$ cat config.mk
export PLATFORM = asap7
export DESIGN_NAME = led_tm1637_sequencer
export DESIGN_NICKNAME = d
export VERILOG_FILES = /design/src/rtl/led_tm1637_sequencer_pkg.sv /design/src/rtl/led_tm1637_sequencer_tick.sv /design/src/rtl/led_tm1637_sequencer.sv
export SDC_FILE = /design/constraint.sdc
export NUM_CORES = 1
export LEC_CHECK = 0
export ABC_AREA = 1
export BUFFER_PORTS_ARGS = -buffer_cell BUFx2_ASAP7_75t_R
export CAP_MARGIN = 20
export CORE_ASPECT_RATIO = 1.1
export CORE_MARGIN = 1
export CORE_UTILIZATION = 40
export CORNER = TC
export CTS_BUF_LIST = BUFx16f_ASAP7_75t_R
export CTS_CLUSTER_DIAMETER = 8
export DETAILED_ROUTE_END_ITERATION = 7
export PLACE_DENSITY_LB_ADDON = 0.2
export REMOVE_ABC_BUFFERS = 1
export SYNTH_ARGS = -nofsm -noshare
export SYNTH_HDL_FRONTEND = slang
export SYNTH_SLANG_ARGS = --single-unit
$ cat constraint.sdc
# times in ps, capacitances in fF
create_clock -name clk -period 410 [get_ports clk]
set_input_delay 82 -clock clk [delete_from_list [all_inputs] [get_ports clk]]
set_output_delay 82 -clock clk [all_outputs]
set_load 3 [all_outputs]
$ cat src/rtl/led_tm1637_sequencer_pkg.sv
// Shared definitions for the TM1637 display sequencer: instruction fields, opcodes,
// driver command encodings and FSM states.
`ifndef BLOCK_ROM_INIT_ADDR_WIDTH
`define BLOCK_ROM_INIT_ADDR_WIDTH 8
`endif
`ifndef BLOCK_ROM_INIT_DATA_WIDTH
`define BLOCK_ROM_INIT_DATA_WIDTH 16
`endif

package led_tm1637_sequencer_pkg;

  localparam int unsigned OpcodeMsb  = 15;
  localparam int unsigned OpcodeLsb  = 12;
  localparam int unsigned OperandMsb = 11;
  localparam int unsigned OperandLsb = 0;

  localparam logic [3:0] OpNop   = 4'd0;
  localparam logic [3:0] OpStart = 4'd1;
  localparam logic [3:0] OpStop  = 4'd2;
  localparam logic [3:0] OpWrite = 4'd3;
  localparam logic [3:0] OpDelay = 4'd4;
  localparam logic [3:0] OpJump  = 4'd5;
  localparam logic [3:0] OpHalt  = 4'd6;

  localparam logic [1:0] CmdStart = 2'd0;
  localparam logic [1:0] CmdStop  = 2'd1;
  localparam logic [1:0] CmdWrite = 2'd2;

  typedef enum logic [2:0] {
    StIdle,
    StFetch,
    StExec,
    StIssue,
    StWaitDone,
    StDelay,
    StHalted
  } state_e;

  // Only called for the three bus opcodes.
  function automatic logic [1:0] cmd_of_op(input logic [3:0] op);
    case (op)
      OpStart: return CmdStart;
      OpStop:  return CmdStop;
      default: return CmdWrite;
    endcase
  endfunction

endpackage

$ cat src/rtl/led_tm1637_sequencer_tick.sv
// Delay prescaler: emits a one-cycle tick every TICK_DIV clocks, restartable via clear.
module led_tm1637_sequencer_tick #(
  parameter int unsigned TICK_DIV = 1000
) (
  input  logic clk,
  input  logic reset,
  input  logic clear,
  output logic tick
);

  localparam int unsigned CntWidth = (TICK_DIV > 1) ? $clog2(TICK_DIV) : 1;
  localparam logic [CntWidth-1:0] CntMax = CntWidth'(TICK_DIV - 1);

  logic [CntWidth-1:0] count_q;

  assign tick = (count_q == CntMax);

  always_ff @(posedge clk) begin
    if (reset || clear) begin
      count_q <= '0;
    end else if (tick) begin
      count_q <= '0;
    end else begin
      count_q <= count_q + CntWidth'(1);
    end
  end

endmodule

$ cat src/rtl/led_tm1637_sequencer.sv
// TM1637 ROM sequencer: fetches/decodes instruction words and drives the bit-bang driver.
// Build option: define LED_TM1637_ACK_CHECK_EN to halt with error on a NACKed WRITE.
module led_tm1637_sequencer
  import led_tm1637_sequencer_pkg::*;
#(
  parameter int unsigned TICK_DIV   = 1000,
  parameter int unsigned START_ADDR = 0
) (
  input  logic                                  clk,
  input  logic                                  reset,
  input  logic                                  start,
  output logic [`BLOCK_ROM_INIT_ADDR_WIDTH-1:0] rom_addr,
  input  logic [`BLOCK_ROM_INIT_DATA_WIDTH-1:0] rom_dout,
  output logic                                  cmd_valid,
  output logic [1:0]                            cmd_op,
  output logic [7:0]                            cmd_data,
  input  logic                                  cmd_ready,
  input  logic                                  cmd_done,
  input  logic                                  cmd_nack,
  output logic                                  busy,
  output logic                                  halted,
  output logic                                  error
);

  localparam int unsigned AddrWidth = `BLOCK_ROM_INIT_ADDR_WIDTH;
  localparam logic [AddrWidth-1:0] StartPc = AddrWidth'(START_ADDR);

  state_e               state_q;
  logic [AddrWidth-1:0] pc_q;
  logic [AddrWidth-1:0] pc_inc;
  logic [AddrWidth-1:0] jump_target;
  logic [15:0]          instr_q;
  logic [3:0]           opcode;
  logic [11:0]          operand;
  logic [11:0]          delay_cnt_q;
  logic                 tick;
  logic                 tick_clear;
  logic                 unused_inputs;

  assign opcode      = instr_q[OpcodeMsb:OpcodeLsb];
  assign operand     = instr_q[OperandMsb:OperandLsb];
  assign pc_inc      = pc_q + AddrWidth'(1);
  assign jump_target = AddrWidth'(operand);
  assign rom_addr    = pc_q;
  // Restart the prescaler every EXEC so a DELAY lasts exactly operand*TICK_DIV cycles.
  assign tick_clear  = (state_q == StExec);
  assign unused_inputs = ^{rom_dout, cmd_nack};

  led_tm1637_sequencer_tick #(
    .TICK_DIV(TICK_DIV)
  ) u_tick (
    .clk  (clk),
    .reset(reset),
    .clear(tick_clear),
    .tick (tick)
  );

  always_ff @(posedge clk) begin
    if (reset) begin
      state_q     <= StIdle;
      pc_q        <= StartPc;
      instr_q     <= '0;
      delay_cnt_q <= '0;
      cmd_valid   <= 1'b0;
      cmd_op      <= CmdStart;
      cmd_data    <= 8'h00;
      busy        <= 1'b0;
      halted      <= 1'b0;
      error       <= 1'b0;
    end else begin
      unique case (state_q)
        StIdle, StHalted: begin
          if (start) begin
            state_q <= StFetch;
            pc_q    <= StartPc;
            busy    <= 1'b1;
            halted  <= 1'b0;
            error   <= 1'b0;
          end
        end
        StFetch: begin
          instr_q <= rom_dout[15:0];
          state_q <= StExec;
        end
        StExec: begin
          case (opcode)
            OpNop: begin
              pc_q    <= pc_inc;
              state_q <= StFetch;
            end
            OpStart, OpStop, OpWrite: begin
              cmd_valid <= 1'b1;
              cmd_op    <= cmd_of_op(opcode);
              cmd_data  <= (opcode == OpWrite) ? operand[7:0] : 8'h00;
              state_q   <= StIssue;
            end
            OpDelay: begin
              if (operand == 12'd0) begin
                pc_q    <= pc_inc;
                state_q <= StFetch;
              end else begin
                delay_cnt_q <= operand;
                state_q     <= StDelay;
              end
            end
            OpJump: begin
              pc_q    <= jump_target;
              state_q <= StFetch;
            end
            OpHalt: begin
              halted  <= 1'b1;
              busy    <= 1'b0;
              state_q <= StHalted;
            end
            default: begin
              error   <= 1'b1;
              halted  <= 1'b1;
              busy    <= 1'b0;
              state_q <= StHalted;
            end
          endcase
        end
        StIssue: begin
          if (cmd_ready) begin
            cmd_valid <= 1'b0;
            cmd_op    <= CmdStart;
            cmd_data  <= 8'h00;
            state_q   <= StWaitDone;
          end
        end
        StWaitDone: begin
          if (cmd_done) begin
`ifdef LED_TM1637_ACK_CHECK_EN
            if (cmd_nack && (opcode == OpWrite)) begin
              error   <= 1'b1;
              halted  <= 1'b1;
              busy    <= 1'b0;
              state_q <= StHalted;
            end else begin
              pc_q    <= pc_inc;
              state_q <= StFetch;
            end
`else
            pc_q    <= pc_inc;
            state_q <= StFetch;
`endif
          end
        end
        StDelay: begin
          if (tick) begin
            if (delay_cnt_q == 12'd1) begin
              pc_q    <= pc_inc;
              state_q <= StFetch;
            end else begin
              delay_cnt_q <= delay_cnt_q - 12'd1;
            end
          end
        end
        default: state_q <= StIdle;
      endcase
    end
  end

endmodule

$ cat asap7_excerpts/config.mk
# Some lines of asap7/config.mk
# The design's config.mk overrides what is set with ?=.
export DONT_USE_CELLS          = *x1p*_ASAP7* *xp*_ASAP7*
export DONT_USE_CELLS          += SDF* ICG*
export IO_PLACER_H             ?= M4
export IO_PLACER_V             ?= M5
export MIN_ROUTING_LAYER       ?= M2
export MIN_CLK_ROUTING_LAYER   ?= M4
export MAX_ROUTING_LAYER       ?= M7
$ cat asap7_excerpts/tech.lef
# Some lines of asap7/lef/asap7_tech_1x_201209.lef
LAYER M2
  TYPE ROUTING ;
  DIRECTION HORIZONTAL ;
  WIDTH 0.018 ;
  PITCH 0.045 0.036 ;
END M2
LAYER M3
  TYPE ROUTING ;
  DIRECTION VERTICAL ;
  PITCH 0.036 ;
  WIDTH 0.018 ;
END M3
LAYER M4
  TYPE ROUTING ;
  DIRECTION HORIZONTAL ;
  PITCH 0.048 ;
  WIDTH 0.024 ;
END M4
LAYER M5
  TYPE ROUTING ;
  DIRECTION VERTICAL ;
  PITCH 0.048 ;
  WIDTH 0.024 ;
END M5
LAYER M6
  TYPE ROUTING ;
  DIRECTION HORIZONTAL ;
  PITCH 0.064 ;
  WIDTH 0.032 ;
END M6
LAYER M7
  TYPE ROUTING ;
  DIRECTION VERTICAL ;
  PITCH 0.064 ;
  WIDTH 0.032 ;
  TYPE ROUTING ;
  DIRECTION VERTICAL ;
END M7
# Some lines of asap7/lef/asap7sc7p5t_28_R_1x_220121a.lef
SITE asap7sc7p5t
  CLASS CORE ;
  SIZE 0.054 BY 0.270 ;
END asap7sc7p5t
$ cat asap7_excerpts/setRC.tcl
# Some lines of asap7/setRC.tcl
# kohm/um and fF/um, for estimates until the routed wires are extracted.
set_layer_rc -layer M2 -resistance 4.62311E-02 -capacitance 1.84542E-01
set_layer_rc -layer M3 -resistance 3.63251E-02 -capacitance 1.53955E-01
set_layer_rc -layer M4 -resistance 2.03083E-02 -capacitance 1.89434E-01
set_layer_rc -layer M5 -resistance 1.93005E-02 -capacitance 1.71593E-01
set_layer_rc -layer M6 -resistance 1.18619E-02 -capacitance 1.76146E-01
set_layer_rc -layer M7 -resistance 1.25311E-02 -capacitance 1.47030E-01
set_wire_rc -signal -resistance 3.23151E-02 -capacitance 1.73323E-01
set_wire_rc -clock -resistance 5.13971E-02 -capacitance 1.44549E-01
$ cat asap7_excerpts/cells.lib
/* An excerpt, not the whole library; the values are those that the flow read. It holds, for a
   selection of cell families, the type with the most instances after synthesis. It also covers part
   of the worst setup path after layout. Some of that path's arcs have their delay table, in full.
   Further tables are examples, with their first few index points only. All files have the units and
   conditions of the first. Other cells, attributes and tables are omitted. */
/* asap7/lib/NLDM/asap7sc7p5t_AO_RVT_TT_nldm_211120.lib.gz */
library (asap7sc7p5t_AO_RVT_TT_nldm_211120) {
  delay_model : table_lookup;
  capacitive_load_unit (1,ff);
  leakage_power_unit : "1pW";
  time_unit : "1ps";
  voltage_unit : "1V";
  input_threshold_pct_fall : 50;
  input_threshold_pct_rise : 50;
  nom_temperature : 25;
  nom_voltage : 0.7;
  output_threshold_pct_fall : 50;
  output_threshold_pct_rise : 50;
  slew_lower_threshold_pct_fall : 10;
  slew_lower_threshold_pct_rise : 10;
  slew_upper_threshold_pct_fall : 90;
  slew_upper_threshold_pct_rise : 90;
  operating_conditions (PVT_0P7V_25C) {
    process : 1;
    temperature : 25;
    voltage : 0.7;
  }
  lu_table_template (delay_template_7x7_x1) {
    variable_1 : input_net_transition;
    variable_2 : total_output_net_capacitance;
  }
  cell (AO21x1_ASAP7_75t_R) {
    area : 0.08748;
    pin (Y) {
      direction : output;
      function : "(A1 * A2) + (B)";
      timing () {
        related_pin : "A2";
        timing_sense : positive_unate;
        timing_type : combinational;
        cell_fall (delay_template_7x7_x1) {
          index_1 ("5, 10, 20, 40, 80, 160, 320");
          index_2 ("0.72, 1.44, 2.88, 5.76, 11.52, 23.04, 46.08");
          values ( \
            "18.8993, 21.9158, 27.1458, 36.7926, 55.5609, 92.9036, 167.492", \
            "20.3209, 23.341, 28.467, 38.1198, 56.8965, 94.2451, 168.837", \
            "23.3386, 26.3504, 31.5679, 41.2373, 60.0472, 97.4092, 171.982", \
            "28.2761, 31.4172, 36.8163, 46.514, 65.2414, 102.576, 177.176", \
            "35.1346, 38.3814, 43.853, 53.7463, 72.7057, 110.02, 184.604", \
            "44.605, 48.0888, 53.7249, 63.6852, 82.6602, 120.276, 195.039", \
            "57.8188, 61.7924, 67.9445, 78.1838, 97.1148, 134.594, 209.28" \
          );
        }
      }
    }
    pin (A1) {
      direction : input;
      capacitance : 0.556025;
      rise_capacitance : 0.556025;
      fall_capacitance : 0.547479;
    }
    pin (A2) {
      direction : input;
      capacitance : 0.57002;
      rise_capacitance : 0.57002;
      fall_capacitance : 0.56961;
    }
    pin (B) {
      direction : input;
      capacitance : 0.570737;
      rise_capacitance : 0.56451;
      fall_capacitance : 0.570737;
    }
  }
  cell (AOI21x1_ASAP7_75t_R) {
    area : 0.11664;
    leakage_power () {
      value : 126.959;
    }
    pin (Y) {
      direction : output;
      function : "(!A1 * !B) + (!A2 * !B)";
    }
    pin (A1) {
      direction : input;
      capacitance : 1.11252;
      rise_capacitance : 1.09883;
      fall_capacitance : 1.11252;
    }
    pin (A2) {
      direction : input;
      capacitance : 0.963289;
      rise_capacitance : 0.963289;
      fall_capacitance : 0.962465;
    }
    pin (B) {
      direction : input;
      capacitance : 1.13437;
      rise_capacitance : 1.13437;
      fall_capacitance : 1.1324;
    }
  }
}
/* asap7/lib/NLDM/asap7sc7p5t_INVBUF_RVT_TT_nldm_220122.lib.gz */
library (asap7sc7p5t_INVBUF_RVT_TT_nldm_211120) {
  lu_table_template (delay_template_7x7_x1) {
    variable_1 : input_net_transition;
    variable_2 : total_output_net_capacitance;
  }
  cell (INVx1_ASAP7_75t_R) {
    area : 0.04374;
    leakage_power () {
      value : 51.1588;
    }
    pin (Y) {
      direction : output;
      function : "!A";
      timing () {
        related_pin : "A";
        timing_sense : negative_unate;
        timing_type : combinational;
        cell_fall (delay_template_7x7_x1) {
          index_1 ("5, 10, 20, 40, 80, 160, 320");
          index_2 ("0.72, 1.44, 2.88, 5.76, 11.52, 23.04, 46.08");
          values ( \
            "6.00518, 8.39622, 13.0781, 22.4237, 41.1426, 78.379, 153.031", \
            "7.71302, 10.1596, 14.8368, 24.1492, 42.761, 80.0613, 154.617", \
            "10.1061, 13.3743, 18.4017, 27.697, 46.399, 83.5346, 158.105", \
            "13.269, 17.8226, 24.5832, 35.049, 53.655, 90.7296, 165.181", \
            "17.3575, 23.7179, 33.1966, 47.1425, 68.0362, 105.158, 179.514", \
            "22.5185, 31.2389, 44.3655, 63.7283, 92.1292, 134.491, 208.906", \
            "28.6074, 40.4989, 58.5851, 85.3283, 124.678, 182.428, 267.697" \
          );
        }
      }
    }
    pin (A) {
      direction : input;
      capacitance : 0.619928;
      rise_capacitance : 0.619928;
      fall_capacitance : 0.619647;
    }
  }
}
/* asap7/lib/NLDM/asap7sc7p5t_SEQ_RVT_TT_nldm_220123.lib */
library (asap7sc7p5t_SEQ_RVT_TT_nldm_220123) {
  power_lut_template (passive_power_template_7x1) {
    variable_1 : input_transition_time;
  }
  cell (DFFHQNx1_ASAP7_75t_R) {
    area : 0.2916;
    leakage_power () {
      value : 229.737;
    }
    pin (QN) {
      direction : output;
      function : "IQN";
    }
    pin (CLK) {
      direction : input;
      capacitance : 0.474736;
      rise_capacitance : 0.474467;
      fall_capacitance : 0.474736;
      internal_power () {
        when : "(!D * !QN)";
        fall_power (passive_power_template_7x1) {
          index_1 ("5, 10, 20");
          values ( \
            "0.573837, 0.570405, 0.564506" \
          );
        }
      }
    }
    pin (D) {
      direction : input;
      capacitance : 0.558822;
      rise_capacitance : 0.558822;
      fall_capacitance : 0.555706;
    }
    ff (IQN,IQNN) {
      clocked_on : "CLK";
      next_state : "!D";
    }
  }
}
/* asap7/lib/NLDM/asap7sc7p5t_SIMPLE_RVT_TT_nldm_211120.lib.gz */
library (asap7sc7p5t_SIMPLE_RVT_TT_nldm_211120) {
  lu_table_template (delay_template_7x7_x1) {
    variable_1 : input_net_transition;
    variable_2 : total_output_net_capacitance;
  }
  power_lut_template (power_template_7x7_x1) {
    variable_1 : input_transition_time;
    variable_2 : total_output_net_capacitance;
  }
  cell (NAND2x1_ASAP7_75t_R) {
    area : 0.08748;
    leakage_power () {
      value : 91.2355;
    }
    pin (Y) {
      direction : output;
      function : "(!A) + (!B)";
    }
    pin (A) {
      direction : input;
      capacitance : 0.990183;
      rise_capacitance : 0.990183;
      fall_capacitance : 0.953971;
    }
    pin (B) {
      direction : input;
      capacitance : 0.990331;
      rise_capacitance : 0.988843;
      fall_capacitance : 0.990331;
    }
  }
  cell (NOR2x1_ASAP7_75t_R) {
    area : 0.08748;
    leakage_power () {
      value : 82.0628;
    }
    pin (Y) {
      direction : output;
      function : "(!A * !B)";
      timing () {
        related_pin : "B";
        timing_sense : negative_unate;
        timing_type : combinational;
        cell_rise (delay_template_7x7_x1) {
          index_1 ("5, 10, 20, 40, 80, 160, 320");
          index_2 ("0.72, 1.44, 2.88, 5.76, 11.52, 23.04, 46.08");
          values ( \
            "8.21993, 11.1629, 16.8677, 28.0452, 50.4656, 95.2178, 184.709", \
            "9.71345, 12.7294, 18.3724, 29.6078, 52.0548, 96.8005, 186.4", \
            "12.2779, 15.8252, 21.623, 32.8967, 55.2697, 99.886, 189.438", \
            "15.6756, 20.4139, 27.8606, 39.4473, 61.8779, 106.531, 195.971", \
            "19.9003, 26.358, 36.3008, 51.8688, 75.5422, 120.47, 208.914", \
            "25.2662, 33.8815, 47.4124, 68.0857, 99.8104, 147.629, 237.408", \
            "31.9081, 43.0836, 61.2083, 89.1961, 132.093, 195.567, 292.277" \
          );
        }
      }
      internal_power () {
        related_pin : "B";
        rise_power (power_template_7x7_x1) {
          index_1 ("5, 10, 20");
          index_2 ("0.72, 1.44, 2.88");
          values ( \
            "0.228081, 0.232551, 0.235763", \
            "0.22085, 0.227728, 0.229636", \
            "0.215885, 0.21955, 0.223622" \
          );
        }
      }
    }
    pin (A) {
      direction : input;
      capacitance : 1.00136;
      rise_capacitance : 0.963743;
      fall_capacitance : 1.00136;
    }
    pin (B) {
      direction : input;
      capacitance : 1.01718;
      rise_capacitance : 1.01718;
      fall_capacitance : 1.01471;
    }
  }
}
# [Word-level counts from Yosys, hierarchy flattened]
# Index checks and enable logic that the tools add are counted.
[classes] n_addsub=3 eq_ne=27 n_mux=39 n_reduce_logical=20
[op_table] operator="8-bit two-way mux" count=8
[op_table] operator="12-bit two-way mux" count=4
[op_table] operator="8-bit one-hot mux with 4 select lines" count=1
[op_table] operator="12-bit one-hot mux with 2 select lines" count=1
[op_table] operator="8-bit one-hot mux with 3 select lines" count=1
[op_table] operator="2-bit != test (second input constant)" count=11
[op_table] operator="3-bit two-way mux" count=6
[op_table] operator="3-bit one-hot mux with 6 select lines" count=1
[op_table] operator="8-bit one-hot mux with 2 select lines" count=1
[op_table] operator="12-bit by 1-bit == test with 1-bit output (second input constant)" count=1
[op_table] operator="4-bit by 3-bit == test with 1-bit output (second input constant)" count=3
[op_table] operator="12-bit logical NOT" count=1
[op_table] operator="12-bit by 1-bit subtractor with 12-bit output (second input constant)" count=1
[op_table] operator="10-bit by 1-bit adder with 10-bit output (second input constant)" count=1
[op_table] operator="10-bit == test (second input constant)" count=1
[op_table] operator="5-bit AND reduction" count=2
[op_table] operator="3-bit == test (second input constant)" count=3
[op_table] operator="3-bit one-hot mux with 3 select lines" count=1
[op_table] operator="3-bit AND reduction" count=3
[op_table] operator="8-bit by 1-bit adder with 8-bit output (second input constant)" count=1
[op_table] operator="4-bit by 2-bit == test with 1-bit output (second input constant)" count=2
[op_table] operator="1-bit one-hot mux with 2 select lines" count=4
[op_table] operator="2-bit one-hot mux with 2 select lines" count=2
[op_table] operator="1-bit two-way mux" count=7
[op_table] operator="other kinds (16)" count=22
[totals] regBits=63 inputBits=22 out_inout_bits=22 word_cells=100

# [Longest topological paths before layout]
[depth] word_depth=4 ltp_mapped=11 depth_no_buf=10

# [Cells and area by module]
# A second synthesis with hierarchy kept.
[hier_totals] hier_cells=458 area_unflattened_um2=54.981
[modules_own_cells] mod="led_tm1637_sequencer" instances=1 cells_each=399 area_per_inst_um2=46.918
[modules_own_cells] mod="led_tm1637_sequencer_tick" instances=1 cells_each=59 area_per_inst_um2=8.063

# [Worst setup path after synthesis]
# No wires, ideal clock.
[synth_path] path_kind="register to register" start="reg state_q[2]" end="reg pc_q[7] (netlist: rom_addr[7])" t_arrival_ps=294.0 required_time_ps=389.6 setup_slack_ps=95.6 stages_incl_launch_ff=11 n_path_buf=0 synth_period_minus_slack_ps=314.4 cell_sequence="DFFHQNx1 INVx4 NOR2x2 NAND2x2 INVx6 OAI21x1 OAI21x1 NOR2x2 INVx3 NOR2x1 NOR2x2"
[synth_via] elab_chain_cells=4 elab_cells_between_ends=15
[synth_rtl] item="start, declared" line="led_tm1637_sequencer.sv:28" rtl="state_e state_q;"
[synth_rtl] item="start signal, assigned" line="led_tm1637_sequencer.sv:60" rtl="state_q <= StIdle;"
[synth_rtl] item="start signal, assigned" line="led_tm1637_sequencer.sv:74" rtl="state_q <= StFetch;"
[synth_rtl] item="start signal, assigned" line="led_tm1637_sequencer.sv:83" rtl="state_q <= StExec;"
[synth_rtl] item="3-bit == test or 3-bit logical NOT (tied branches)" line="led_tm1637_sequencer.sv:71" rtl="unique case (state_q)"
[synth_rtl] item="2-bit OR reduction" line="led_tm1637_sequencer.sv:71"
[synth_rtl] item="4-bit nonzero test (no line) or 2-bit != test (tied branches)"
[synth_rtl] item="7-bit AND reduction (no line)"
[synth_rtl] item="end signal, assigned" line="led_tm1637_sequencer.sv:75" rtl="pc_q <= StartPc;"
[synth_rtl] item="end signal, assigned" line="led_tm1637_sequencer.sv:88" rtl="pc_q <= pc_inc;"
[synth_rtl] item="end signal, assigned" line="led_tm1637_sequencer.sv:99" rtl="pc_q <= pc_inc;"
[synth_rtl] item="end, declared" line="led_tm1637_sequencer.sv:29" rtl="logic [AddrWidth-1:0] pc_q;"
# Parallel ways exist; a longest one is shown, timed or not.
# A chain may end at the register's enable or synchronous reset.

# [Final worst setup path]
[layout_path] start="reg state_q[2]" end="reg delay_cnt_q[1]"
[layout_via] elab_chain_cells=3 elab_cells_between_ends=9
[layout_rtl] item="3-bit by 2-bit == test with 1-bit output or 3-bit == test (tied branches)" line="led_tm1637_sequencer.sv:71"
[layout_rtl] item="2-bit != test (no line) or 2-bit nonzero test (tied branches)"
[layout_rtl] item="5-bit AND reduction (no line)"
[layout_rtl] item="end signal, assigned" line="led_tm1637_sequencer.sv:102" rtl="delay_cnt_q <= operand;"
[layout_rtl] item="end signal, assigned" line="led_tm1637_sequencer.sv:155" rtl="delay_cnt_q <= delay_cnt_q - 12'd1;"
[layout_rtl] item="end, declared" line="led_tm1637_sequencer.sv:35" rtl="logic [11:0] delay_cnt_q;"
# Parallel ways exist; a longest one is shown, timed or not.

# [Cells and area after synthesis, for the excerpt's cell types]
[synth_cell_usage] cell="INVx1" count=65 area_um2=2.843
[synth_cell_usage] cell="DFFHQNx1" count=63 area_um2=18.371
[synth_cell_usage] cell="NOR2x1" count=55 area_um2=4.811
[synth_cell_usage] cell="NAND2x1" count=51 area_um2=4.461
[synth_cell_usage] cell="AOI21x1" count=25 area_um2=2.916
[synth_cell_usage] cell="AO21x1" count=22 area_um2=1.925
[synth_cell_usage] cell="types not in the excerpt (23)" count=167 area_um2=19.158
[synth_cell_usage] cell="all cells" count=448 area_um2=54.485

# [Cell delays on the worst setup path of the routed design]
# With extracted wires. A load is pins plus wire; the timer also models wire resistance, so a delay can differ from the table's value at that load.
[layout_launch] path_kind="register to register" launch_clock_arrival_ps=46.8
[layout_path_arcs] cell="DFFHQNx1" pins="CLK -> QN" edge_in_out="rise -> fall" input_wire_delay_ps=0.0 input_transition_ps=10.1 load_cap_fF=3.63 cell_delay_ps=63.8 t_out_ps=110.6
[layout_path_arcs] cell="INVx4" pins="A -> Y" edge_in_out="fall -> rise" input_wire_delay_ps=0.2 input_transition_ps=40.8 load_cap_fF=14.51 cell_delay_ps=30.3 t_out_ps=141.2
[layout_path_arcs] cell="NAND2x1" pins="B -> Y" edge_in_out="rise -> fall" input_wire_delay_ps=1.4 input_transition_ps=42.3 load_cap_fF=5.74 cell_delay_ps=33.0 t_out_ps=175.6
[layout_path_arcs] cell="NOR2x1" pins="B -> Y" edge_in_out="fall -> rise" input_wire_delay_ps=0.5 input_transition_ps=45.7 load_cap_fF=5.28 cell_delay_ps=39.0 t_out_ps=215.1
[layout_path_arcs] cell="BUFx3" pins="A -> Y" edge_in_out="rise -> rise" input_wire_delay_ps=0.6 input_transition_ps=61.1 load_cap_fF=19.37 cell_delay_ps=52.0 t_out_ps=267.7
[layout_path_arcs] cell="INVx1" pins="A -> Y" edge_in_out="rise -> fall" input_wire_delay_ps=3.7 input_transition_ps=67.1 load_cap_fF=5.30 cell_delay_ps=40.7 t_out_ps=312.1
[layout_path_arcs] cell="AO21x1" pins="A2 -> Y" edge_in_out="fall -> fall" input_wire_delay_ps=0.6 input_transition_ps=51.6 load_cap_fF=1.06 cell_delay_ps=31.7 t_out_ps=344.5
[layout_path_arcs] cell="NAND2x1" pins="A -> Y" edge_in_out="fall -> rise" input_wire_delay_ps=0.1 input_transition_ps=13.1 load_cap_fF=0.67 cell_delay_ps=13.0 t_out_ps=357.6
[layout_path_arcs] cell="AND3x1" pins="A -> Y" edge_in_out="rise -> rise" input_wire_delay_ps=0.1 input_transition_ps=14.1 load_cap_fF=0.65 cell_delay_ps=24.0 t_out_ps=381.6
[layout_path_end] t_arrival_ps=381.7 required_time_ps=441.4 setup_slack_ps=59.8

==> impl_metrics.toml <==
[outcome]
status = "finished clean"

[place]
dp.final_hpwl_um = 776
dp.cells = 571
dpl_cell_area_um2 = 59.6
gp_congestion = 0.511
io_buffers = 42

[layout]
final_util = 0.470
multi_input_area_um2 = 31.7
nFillCells = 738
final_area_um2 = 63.2
synthToLayoutAreaGrowth_pct = 16.0
regArea_um2 = 18.4
antenna_cells = 0
layout-drive-gt1-share = 0.256
layout.cells.non_filler = 587
nets = 514

[setup_path]
cp-start-kind = "flip-flop"
critical_path.max_fanout = 21
r2r_cells = 8
cp.required_ps = 441
crit_arrival_ps = 382
end_kind = "flip-flop"
r2r_start = "state_q[2]"
path_class = "flip-flop to flip-flop"
r2r_end = "delay_cnt_q[1]"
r2r_slack_ps = 60

[drt]
drtPass1Iterations = 3
drt-total-wl_um = 1010
drtIter0Drc = 84
viasPerCell = 6.33
vias = 3716
ant_nets = 0
wire_per_inst_um = 1.73
drc = 0

[power_and_ir_drop]
pwr-share-comb = 0.463
power_density_nw_per_um2 = 17000
p_clk_frac = 0.241
pwr-share-seq = 0.296
p_int_mw = 0.633
ir_drop_mv = 7.16
p_sw_mw = 0.441
swShare = 0.411
p_leak_nw = 56.9

[sta]
slew_headroom = 0.506
finalMaxSlewViolations = 0
fin_setup_tns_ps = 0
tightest_slew_ps = 158
fin_skew_ps = 5.36
hold_viol_final = 0
rsz0062_at_grt = "false"
fin_crit_sh = 0.854
finalSetupViolations = 0
max_freq_ghz = 2.86
fin_crit_ps = 350
holdWs_ps = 53.4

[grt]
top_usage_layer = "M3"
grtUsagem3 = 0.147
grt.overflow.total = 0
track_usage = 0.0697
grt_pass1_wl_um = 1660
use_m4 = 0.0199
grt_max_degree = 29
grt_pass1_vias = 3666
grtUsagem2 = 0.141

[floorplan]
coreArea_um2 = 135
die_height_um = 14.2
die_x_um = 13.1
num_rows = 45
dieArea_um2 = 187
io_pins = 44
start_util = 0.405

[cts]
postCtsSetupRepairBufs = 0
tritoncts = "built"
post_cts_resized = 0
cts_root_buffer = "BUFx16f"
cts_made_buffers = 9
cts_sinks = 63
worstSkewPairLatency_ps = 48
cts_hold_buf = 0
cts.clk_slew.worst_paths_ps = 11
htree_levels = 3
clockBufferDepth = 2

[worst_hold_path]
holdPathEnd = "halted"
hold_path_class = "flip-flop to flip-flop"
min_path_cells = 1
worstHoldStart = "halted"

[logic_synthesis]
syn_area_um2 = 54.5
synthCells = 448
synth_cell_types = 29
ys.warnings.count = 1
ys_seq_elements = 63
syn_area_per_cell_um2 = 0.122
synth_area_leaders = "DFFHQNx1 34%, NOR2x1 8.8%, NAND2x1 8.2%"
seq_area_frac_synth = 0.337
synth.top_cell.area_share = 0.337
yosysTopAreaCell = "DFFHQNx1"

[run]
max-cap-violations = 0
worst max path at each step:
stage / from / endpoint / slack [ps] / depth (start not counted)
2_1_floorplan: state_q[2] / rom_addr[7] / -29 / 9
3_3_place_gp: state_q[2] / delay_cnt_q[1] / 65 / 8
3_5_place_dp: state_q[2] / delay_cnt_q[1] / 62 / 8
4_1_cts: state_q[2] / delay_cnt_q[1] / 65 / 8
5_1_grt: state_q[2] / delay_cnt_q[7] / 50 / 9
6_report: state_q[2] / delay_cnt_q[1] / 60 / 8
metrics by stage:
step	setup slack [ps]	power, mW
2_1_floorplan	-29.1	0.748
5_1_grt	49.6	1.12
4_1_cts	65.0	1.08
3_3_place_gp	64.8	0.817
3_5_place_dp	61.6	0.821
6_report	59.8	1.07
power by group through the flow:
stage / Sequential [mW] / Combinational, mW / Clock, mW
after floorplan: 0.319 / 0.429 / 0
after global placement: 0.322 / 0.495 / 0
after detailed placement: 0.323 / 0.498 / 0
after CTS: 0.319 / 0.500 / 0.261
after global routing: 0.322 / 0.525 / 0.268
final: 0.318 / 0.497 / 0.259
area by class of cell:
| type | instances | area share |
|---|---|---|
| clock buffers | 10 | 0.0508 |
| flip-flops and latches | 63 | 0.291 |
| well taps | 90 | 0.0415 |
| multi-input cells | 300 | 0.502 |
| inverters | 68 | 0.0494 |
| repair buffers | 50 | 0.0595 |
| clock inverters | 6 | 0.00623 |
logic make-up (layout without fill, tap and decap cells):
| logic type | Yosys count | after routing | synth area share |
|---|---|---|---|
| AOI/OAI and AO/OA | 116 | 116 | 0.246 |
| DFF | 63 | 63 | 0.337 |
| and+or+nand+nor | 173 | 173 | 0.303 |
| xor gates and xnor gates | 11 | 11 | 0.0324 |
| buffers and inverters | 85 | 134 | 0.0808 |
flip-flops by register name, summed over array words and instances (netlist names), 2 cells and up:
signal / count
instr_q: 16
delay_cnt_q: 12
u_tick.count_q: 10
cmd_data: 8
rom_addr: 8
state_q: 3
cmd_op: 2
layout by cell type (no fill, tap or decap), types with 2 or more instances in the layout:
cell type and instances:
OR4x1 13, AND3x1 14, OA21x2 10, NOR2x2 3, OA211x2 13, INVx2 3, NOR2x1 55, AO21x1 22
DFFHQNx1 63, NAND3x1 12, AND2x2 19, INVx1 65, AOI22x1 9, OAI22x1 2, OAI21x1 25, BUFx3 8
OR3x1 2, NAND2x1 51, XOR2x2 11, AOI21x1 25, BUFx16f 10, AO22x1 5, BUFx2 42, AOI211x1 5
INVx3 4
worst max-delay path, stage by stage (launching register included):
cell and delay, ps:
DFFHQNx1 64, INVx4 30, NAND2x1 33, NOR2x1 39, BUFx3 52, INVx1 41
AO21x1 32, NAND2x1 13, AND3x1 24
cells in the mapped netlist:
| master | number |
|---|---|
| AND4x1 | 1 |
| OAI22x1 | 2 |
| NAND2x2 | 1 |
| AND2x2 | 19 |
| AND3x1 | 14 |
| BUFx3 | 3 |
| BUFx2 | 14 |
| AO22x1 | 5 |
| INVx4 | 1 |
| OA21x2 | 10 |
| NAND2x1 | 51 |
| OR4x1 | 13 |
| INVx1 | 65 |
| AOI22x1 | 9 |
| OA211x2 | 13 |
| OAI21x1 | 25 |
| AOI21x1 | 25 |
| OR3x1 | 2 |
| NAND3x1 | 12 |
| AOI211x1 | 5 |
| NOR3x1 | 1 |
| NOR2x2 | 3 |
| INVx3 | 1 |
| OR2x2 | 1 |
| XOR2x2 | 11 |
| INVx6 | 1 |
| AO21x1 | 22 |
| DFFHQNx1 | 63 |
| NOR2x1 | 55 |
routing by layer:
layer | up-vias | wire (um)
M3 | 113 | 525
M5 | 0 | 51
M6 | 0 | 0
M2 | 1997 | 392
M4 | 49 | 44
M1 | 1557 | -
M7 | - | 0
Power figures use the tool's default switching activity.
